### src/rtl/deserializador_pkg.sv
// Shared definitions for the parametric serial-to-parallel deserializer:
// FSM state encoding, parameter defaults and a saturating counter helper.
package deserializador_pkg;

   // Link FSM state; plain constants keep the encoding visible to legacy tools
   typedef logic [1:0] state_t;
   localparam state_t HUNT   = 2'd0;
   localparam state_t ALIGN  = 2'd1;
   localparam state_t ACTIVE = 2'd2;

   // Parameter defaults for the deserializer top
   localparam int         DEF_WIDTH      = 8;
   localparam logic [7:0] DEF_COMMA      = 8'hBC;
   localparam int         DEF_LOCK_COUNT = 4;
   localparam int         DEF_LOSS_COUNT = 3;

   // Lock and miss counters only need to reach 15
   localparam int CNT_W = 4;

   // Increment that sticks at all-ones instead of wrapping
   function automatic logic [CNT_W-1:0] sat_inc(input logic [CNT_W-1:0] v);
      return (v == '1) ? v : v + 1'b1;
   endfunction

endpackage

### src/rtl/deserializador_param_comparador_coma.sv
// Comma detector: flags when the candidate word equals the alignment symbol.
module comparador_coma
   import deserializador_pkg::*;
#(
   parameter int               WIDTH = DEF_WIDTH,
   parameter logic [WIDTH-1:0] COMMA = WIDTH'(DEF_COMMA)
) (
   input  logic [WIDTH-1:0] i_word,
   output logic             o_match
);

   assign o_match = (i_word == COMMA);

endmodule

### src/rtl/deserializador_param.sv
// Serial-to-parallel deserializer with comma-based word alignment.
// Hunts for the comma on every bit, confirms it on LOCK_COUNT word
// boundaries, then delivers non-comma words and drops lock after
// LOSS_COUNT commas seen off the word boundary.
module deserializador_param
   import deserializador_pkg::*;
#(
   parameter int               WIDTH      = DEF_WIDTH,
   parameter logic [WIDTH-1:0] COMMA      = WIDTH'(DEF_COMMA),
   parameter int               LOCK_COUNT = DEF_LOCK_COUNT,
   parameter int               LOSS_COUNT = DEF_LOSS_COUNT
) (
   input  logic             clk_32f,
   input  logic             reset,
   input  logic             data_in,
   output logic [WIDTH-1:0] data_out,
   output logic             valid_out,
   output logic             active,
   output logic             word_strobe,
   output logic             sync_err
);

   localparam int               BC_W     = $clog2(WIDTH);
   localparam logic [BC_W-1:0]  LAST_BIT = BC_W'(WIDTH - 1);
   localparam logic [CNT_W-1:0] LOCK_TGT = CNT_W'(LOCK_COUNT);
   localparam logic [CNT_W-1:0] LOSS_TGT = CNT_W'(LOSS_COUNT);

   // Registered state
   logic [WIDTH-2:0] r_sr;
   state_t           r_state;
   logic [BC_W-1:0]  r_bit_cnt;
   logic [CNT_W-1:0] r_lock_cnt;
   logic [CNT_W-1:0] r_miss_cnt;
   logic [WIDTH-1:0] r_data;
   logic             r_valid;
   logic             r_active;
   logic             r_strobe;
   logic             r_err;

   // Combinational next-state values
   logic [WIDTH-1:0] w_cw;
   logic             w_is_comma;
   logic             w_boundary;
   state_t           w_state_nxt;
   logic [BC_W-1:0]  w_bit_cnt_nxt;
   logic [CNT_W-1:0] w_lock_nxt;
   logic [CNT_W-1:0] w_miss_nxt;
   logic [CNT_W-1:0] w_lock_inc;
   logic [CNT_W-1:0] w_miss_inc;
   logic             w_valid_nxt;
   logic             w_strobe_nxt;
   logic             w_err_nxt;
   logic             w_load;

   // Candidate word: the last WIDTH-1 stored bits plus the bit on the wire now
   assign w_cw       = {r_sr, data_in};
   assign w_boundary = (r_bit_cnt == LAST_BIT);

   comparador_coma #(
      .WIDTH (WIDTH),
      .COMMA (COMMA)
   ) u_comparador_coma (
      .i_word  (w_cw),
      .o_match (w_is_comma)
   );

   // Alignment FSM and counter next-state decode
   always_comb begin
      // NOTE: every signal driven here gets a default first, so no path can infer a latch.
      w_state_nxt   = r_state;
      w_bit_cnt_nxt = r_bit_cnt;
      w_lock_nxt    = r_lock_cnt;
      w_miss_nxt    = r_miss_cnt;
      w_lock_inc    = sat_inc(r_lock_cnt);
      w_miss_inc    = sat_inc(r_miss_cnt);
      w_valid_nxt   = 1'b0;
      w_strobe_nxt  = 1'b0;
      w_err_nxt     = 1'b0;
      w_load        = 1'b0;

      if (r_state != HUNT) begin
         w_bit_cnt_nxt = w_boundary ? '0 : r_bit_cnt + 1'b1;
      end

      case (r_state)
         HUNT: begin
            if (w_is_comma) begin
               // The comma just ended a word: next sampled bit is bit 0
               w_bit_cnt_nxt = '0;
               w_lock_nxt    = CNT_W'(1);
               if (LOCK_COUNT <= 1) begin
                  w_state_nxt = ACTIVE;
                  w_miss_nxt  = '0;
               end else begin
                  w_state_nxt = ALIGN;
               end
            end
         end
         ALIGN: begin
            if (w_boundary) begin
               w_strobe_nxt = 1'b1;
               if (w_is_comma) begin
                  w_lock_nxt = w_lock_inc;
                  if (w_lock_inc >= LOCK_TGT) begin
                     w_state_nxt = ACTIVE;
                     w_miss_nxt  = '0;
                  end
               end else begin
                  w_state_nxt   = HUNT;
                  w_lock_nxt    = '0;
                  w_bit_cnt_nxt = '0;
               end
            end
         end
         ACTIVE: begin
            if (w_boundary) begin
               w_strobe_nxt = 1'b1;
               if (w_is_comma) begin
                  w_miss_nxt = '0;
               end else begin
                  w_valid_nxt = 1'b1;
                  w_load      = 1'b1;
               end
            end else if (w_is_comma) begin
               // Comma straddling a word boundary: alignment is suspect
               w_err_nxt  = 1'b1;
               w_miss_nxt = w_miss_inc;
               if (w_miss_inc >= LOSS_TGT) begin
                  w_state_nxt   = HUNT;
                  w_lock_nxt    = '0;
                  w_bit_cnt_nxt = '0;
               end
            end
         end
         default: begin
            w_state_nxt   = HUNT;
            w_lock_nxt    = '0;
            w_miss_nxt    = '0;
            w_bit_cnt_nxt = '0;
         end
      endcase
   end

   // State, counters and output registers with asynchronous clear
   always_ff @(posedge clk_32f or posedge reset) begin
      if (reset) begin
         r_sr       <= '0;
         r_state    <= HUNT;
         r_bit_cnt  <= '0;
         r_lock_cnt <= '0;
         r_miss_cnt <= '0;
         r_data     <= '0;
         r_valid    <= 1'b0;
         r_active   <= 1'b0;
         r_strobe   <= 1'b0;
         r_err      <= 1'b0;
      end else begin
         // NOTE: non-blocking assignments so every register updates from the same pre-edge values.
         r_sr       <= w_cw[WIDTH-2:0];
         r_state    <= w_state_nxt;
         r_bit_cnt  <= w_bit_cnt_nxt;
         r_lock_cnt <= w_lock_nxt;
         r_miss_cnt <= w_miss_nxt;
         r_valid    <= w_valid_nxt;
         r_active   <= (w_state_nxt == ACTIVE);
         r_strobe   <= w_strobe_nxt;
         r_err      <= w_err_nxt;
         if (w_load) begin
            r_data <= w_cw;
         end
      end
   end

   assign data_out    = r_data;
   assign valid_out   = r_valid;
   assign active      = r_active;
   assign word_strobe = r_strobe;
   assign sync_err    = r_err;

endmodule

### config.mk
export PLATFORM = asap7
export DESIGN_NAME = deserializador_param
export DESIGN_NICKNAME = d
export VERILOG_FILES = /design/src/rtl/deserializador_pkg.sv /design/src/rtl/deserializador_param_comparador_coma.sv /design/src/rtl/deserializador_param.sv
export SDC_FILE = /design/constraint.sdc
export NUM_CORES = 1
export LEC_CHECK = 0
export ABC_AREA = 0
export BUFFER_PORTS_ARGS = -buffer_cell BUFx2_ASAP7_75t_R
export CAP_MARGIN = 25
export CORE_MARGIN = 1
export CORE_UTILIZATION = 40
export CORNER = WC
export CTS_CLUSTER_SIZE = 10
export DETAILED_ROUTE_END_ITERATION = 8
export PLACE_DENSITY = 0.72
export SLEW_MARGIN = 0
export SYNTH_ARGS = -nofsm -noshare
export SYNTH_HDL_FRONTEND = slang
export SYNTH_SLANG_ARGS = --single-unit
### constraint.sdc
# times in ps, capacitances in fF
create_clock -name clk_32f -period 350 [get_ports clk_32f]
set_input_delay 70 -clock clk_32f [delete_from_list [all_inputs] [get_ports clk_32f]]
set_output_delay 70 -clock clk_32f [all_outputs]
set_load 3 [all_outputs]
Word level (Yosys, flattened, before mapping). Index checks and enable logic that the tools add are counted.

Add/sub/neg operators: 3. Multipliers: 0. Div/mod/pow operators: 0. $lt $le $gt $ge: 2. Equal/unequal tests: 14. Shift-type cells: 0. Multiplexer cells: 41. Bitwise operators: 1. Reduce and logical (&&, ||, !) cells: 5.

Operators with widths (count): 2-to-1 mux 4 bit (14); 2-to-1 mux 3 bit (8); case mux 4 bit (3 select lines) (2); 2-to-1 mux 2 bit (7); AND reduction 5 bit (2); case mux 3 bit (3 select lines) (1); adder 4 x 1 -> 4 bit, second input constant (2); equality test 4 bit, second input constant (2); equality test 8 bit, second input constant (1); 2-to-1 mux 1 bit (8); inequality test 2 bit, second input constant (4); inequality test 2 x 1 -> 1 bit, second input constant (3); case mux 2 bit (3 select lines) (1); equality test 2 bit, second input constant (2); >= comparator 4 x 2 -> 1 bit, second input constant (1); >= comparator 4 x 3 -> 1 bit, second input constant (1); adder 3 x 1 -> 3 bit, second input constant (1); equality test 3 bit, second input constant (1); equality test 2 x 1 -> 1 bit, second input constant (1); logical NOT 2 bit (1); nonzero test 2 bit (1); OR reduction 2 bit (1); NOT 1 bit (1).

Bits in registers: 32. Bits in latches: 0. Bits in writable memories: 0. ROM bits: 0. Bits of input ports: 3. Logic and storage cells: 76. Memories: 0.

Logic depth before layout (Yosys ltp).
Depth after elaboration: 8. Gate-level depth with buffers: 9. Depth with buffers taken out: 7.

Modules after synthesis. A second synthesis with hierarchy kept.

Cell total of the unflattened synthesis: 164. Area total of the unflattened synthesis: 23.590 um^2.

Modules (own cells, without submodules): deserializador_param (instances 1, cells each 159, area an instance 22.934 um^2, sequential area each 11.751 um^2); comparador_coma (instances 1, cells each 5, area an instance 0.656 um^2, sequential area each 0.000 um^2).

Worst setup path before layout. Ideal clock, no wire load.

Path type: reg-to-reg. Start: reg r_sr[5]. End: reg r_data[0], in the netlist data_out[0]. Library setup time: 34.0 ps. Arrival time: 368.8 ps. Data required time: 316.0 ps. Path slack: -52.8 ps. Cell stages (with the launch flop): 9. Buffers on the path: 1. Clock period less this slack: 402.8 ps. Cells stage by stage: DFFASRHQNx1 INVx3 OR4x1 BUFx6f NOR2x2 OR4x2 INVx3 OR2x2 OA21x2.

Longest elaborated chain between the ends: 4.

Ends and longest elaborated chain: from (decl) (RTL line deserializador_param.sv:29) `logic [WIDTH-2:0] r_sr;`; from (signal assigned) (RTL line deserializador_param.sv:159) `r_sr <= w_cw[WIDTH-2:0];`; equality test 8 bit (RTL line deserializador_param_comparador_coma.sv:12) `assign o_match = (i_word == COMMA);`; 2-to-1 mux 1 bit (RTL line deserializador_param.sv:118) `if (w_is_comma) begin`; 2-to-1 mux 1 bit (RTL line deserializador_param.sv:116) `if (w_boundary) begin`; 2-to-1 mux 1 bit (RTL line deserializador_param.sv:85) `case (r_state)`; to (signal assigned) (RTL line deserializador_param.sv:169) `r_data <= w_cw;`; to (decl) (RTL line deserializador_param.sv:34) `logic [WIDTH-1:0] r_data;`.

No other way between the ends. A chain may end at the register's enable or synchronous reset.

Worst setup path in the final report.
Start: reg r_sr[5]. End: reg r_data[1], in the netlist data_out[1].

Same word-level chain as after synthesis.

==> summary.md <==
| Metric | Value |
|---|---|
| Root Driver | `BUFx2` |
| WP buf/inv | `3` |
| Failing checks | `setup timing` |
| Iteration count of the initial detailed-routing pass | `3` |
| Synth Area per Inst | `0.145 um^2` |
| Yosys cell types | `29` |
| Worst Path Arrival | `454 ps` |
| # hold bufs at CTS | `0` |
| Maximum root-to-sink buffer count | `2` |
| Slew Viols, Final | `0` |
| Crit Path Max Fanout | `7` |
| # IOs | `15` |
| Die width | `9.75 um` |
| Total Wirelength | `412 um` |
| GRT Overall Usage | `5.63%` |
| Mapped Area | `24.0 um^2` |
| Diodes inserted | `0` |
| Remaining routing DRC violations | `0` |
| Max Freq | `2480 MHz` |
| Antenna-violating nets left | `0` |
| Worst-margin pin slew | `205 ps` |
| Leakage | `387 nW` |
| Hold slack | `18.5 ps` |
| Final setup viols | `20` |
| TritonCTS clock tree | `done` |
| Clock Sinks | `31` |
| Clock Latency Late Sink | `77 ps` |
| IO Port Bufs | `14` |
| CP Cell Sequence | `INVx3, OR4x1, NOR2x2, OR4x2, INVx4, BUFx6f, OA21x2` |
| Register area | `11.8 um^2` |
| Final Instance Area | `32.4 um^2` |
| # nets final | `259` |
| # H-tree levels | `2` |
| Non-Filler Instances | `313` |
| Max_slew headroom | `36.0%` |
| Die Area | `95.0 um^2` |
| Global placement routability congestion | `0.512` |
| Final hold vios | `0` |
| Routed vias/inst | `5.46` |
| GRT overflow | `0` |
| Starting Density | `41.1%` |
| Final core occ | `55.4%` |
| CP max-delay cell | `DFFASRHQNx1` |
| Layout Skew | `7.58 ps` |
| Delay-heaviest family, CP | `simple AND/OR/NAND/NOR gates` |
| Vias in the first global route | `1,560` |
| Worst EP required | `401 ps` |
| Maxcap violations | `0` |
| DR iter-0 viols | `22` |
| Gate count after technology mapping | `166` |
| Most frequent standard cell in the layout excluding fill and tap cells | `BUFx2` |
| Fin crit share | `115%` |
| Status | `complete, but fails checks` |
| PD cells | `5820 nW/um^2` |
| Tmin final | `403 ps` |
| Largest net degree at the start of global routing | `32` |
| Routed length per instance | `1.32 um` |
| Pre-CTS WS | `-53.9 ps` |
| Setup crit end kind | `register` |
| Die Y | `9.75 um` |
| # rows | `28` |
| Post-synthesis simple-gate area fraction | `20.8%` |
| Core ar. | `58.4 um^2` |
| Sequential element share of the synthesized area | `48.9%` |
| Final WS setup | `-53.4 ps` |
| Main combinational cell family by area after synthesis | `simple AND/OR/NAND/NOR gates` |
| First-pass GRT wire length | `691 um` |
| Area of the multi-input gates | `10.2 um^2` |
| Total CTS buffers | `5` |
| Number of fill cells | `308` |
| Hold WC Path Type | `primary input to register` |
| Vias post-DR | `1,709` |
| Clock slew at reported path FFs | `50 ps` |
| RSZ-0062 raised after global routing | `true` |
| Placed Area | `30.4 um^2` |
| Peak VDD IR | `1.80 mV` |
| DP Wirelength | `304 um` |
| Compound-Gate Fraction of Synth Area | `19.9%` |
| Synthesized flop and latch total | `31` |
| YS warnings | `1` |
| DP Cell Count | `298` |
| Post-synthesis adder-cell area fraction | `0%` |
| Max incr delay on CP | `113 ps` |
| Post-synthesis xor/xnor area fraction | `0.668%` |
| Most frequent cells in the layout | `51 x BUFx2, 31 x DFFASRHQNx1, 31 x TIEHIx1` |
| Share of layout cells above drive strength 1 | `45.5%` |
| Area Growth Syn to Fin | `34.8%` |
| Critical Path Start Type | `register` |
| Crit Path Class | `register to register` |
==> metal layers <==
metal	track usage, %	routed length [um]	vias up
M7	0	0	-
M6	0	0	0
M5	2.33	14	0
M4	1.64	20	15
M3	10.9	208	52
M2	12.7	169	943
M1	-	-	699
==> through the flow <==
step,setup TNS (ps),total power [W]
global route,-1041,0.000196
finish,-827,0.000188
floorplan,-604,0.000117
detailed placement,-742,0.000136
global placement,-685,0.000135
CTS,-757,0.000190
==> synthesized netlist by cell type <==
cell type     n  share of area [%]
DFFASRHQNx1  31                 49
INVx1        26                4.7
OA21x2       19                8.1
AND3x1        9                3.3
OR3x1         9                3.3
AO21x1        8                2.9
NAND2x1       8                2.9
OR2x2         8                2.9
OR4x1         7                3.0
AND2x2        5                1.8
AOI22x1       5                3.0
BUFx2         4                1.2
NOR2x1        4                1.5
OAI21x1       4                1.9
INVx3         3               0.91
BUFx6f        2                1.2
OA31x2        2                1.8
AND4x1        1               0.43
AO221x1       1               0.61
AO32x1        1               0.49
AOI21x1       1               0.49
BUFx12f       1                1.1
BUFx3         1               0.36
NOR2x2        1               0.61
NOR3x1        1               0.67
OA211x2       1               0.49
OR4x2         1               0.49
TIEHIx1       1               0.18
XOR2x2        1               0.67
==> registers in the layout, summed over array words and instances, names as in the netlist <==
| register | cells |
|---|---|
| data_out | 8 |
| r_sr | 7 |
| r_lock_cnt | 4 |
| r_miss_cnt | 4 |
| r_bit_cnt | 3 |
| active | 1 |
| r_state | 1 |
| sync_err | 1 |
| valid_out | 1 |
| word_strobe | 1 |
==> kinds of logic (layout without fill, tap and decap cells) <==
family                 count (synthesis)  count (layout)
buffers and inverters                 37              98
AO/OA/AOI/OAI                         42              42
AND/OR/NAND/NOR                       54              54
other                                  1              31
XOR/XNOR                               1               1
flip-flops                            31              31
==> power breakdown <==
part / internal (W) / switching, W / total (W)
Combinational: 0.0000309 / 0.0000259 / 0.0000571
Clock: 0.0000231 / 0.0000307 / 0.0000538
Sequential: 0.0000726 / 0.00000477 / 0.0000775
==> final cells by class <==
cell class,instances,share of cell area (%)
timing repair buffer,61,16.4
clock inverter,2,0.541
tap,56,5.05
inverter,29,4.32
tie,31,4.19
sequential,31,36.3
clock buffer,6,1.76
multi-input combinational,97,31.4
==> timing repair <==
action	CTS	global route
pin swaps	10	8
setup endpoints to repair	24	24
setup buffers	5	2
gates cloned	0	0
gates resized for setup	10	8
==> path summary, 6_finish.rpt <==
check | start | to | cells after the start | slack [ps]
min in group asynchronous | reset | r_miss_cnt[2] | 2 | 33
max | r_sr[5] | data_out[1] | 7 | -53
max in group asynchronous | reset | r_lock_cnt[0] | 2 | 261
min reg2reg | r_sr[0] | r_sr[1] | 2 | 101
min | data_in | r_sr[0] | 2 | 18
max reg2reg | r_sr[5] | data_out[1] | 7 | -53
Note: power is estimated with default switching activity, not from simulation.
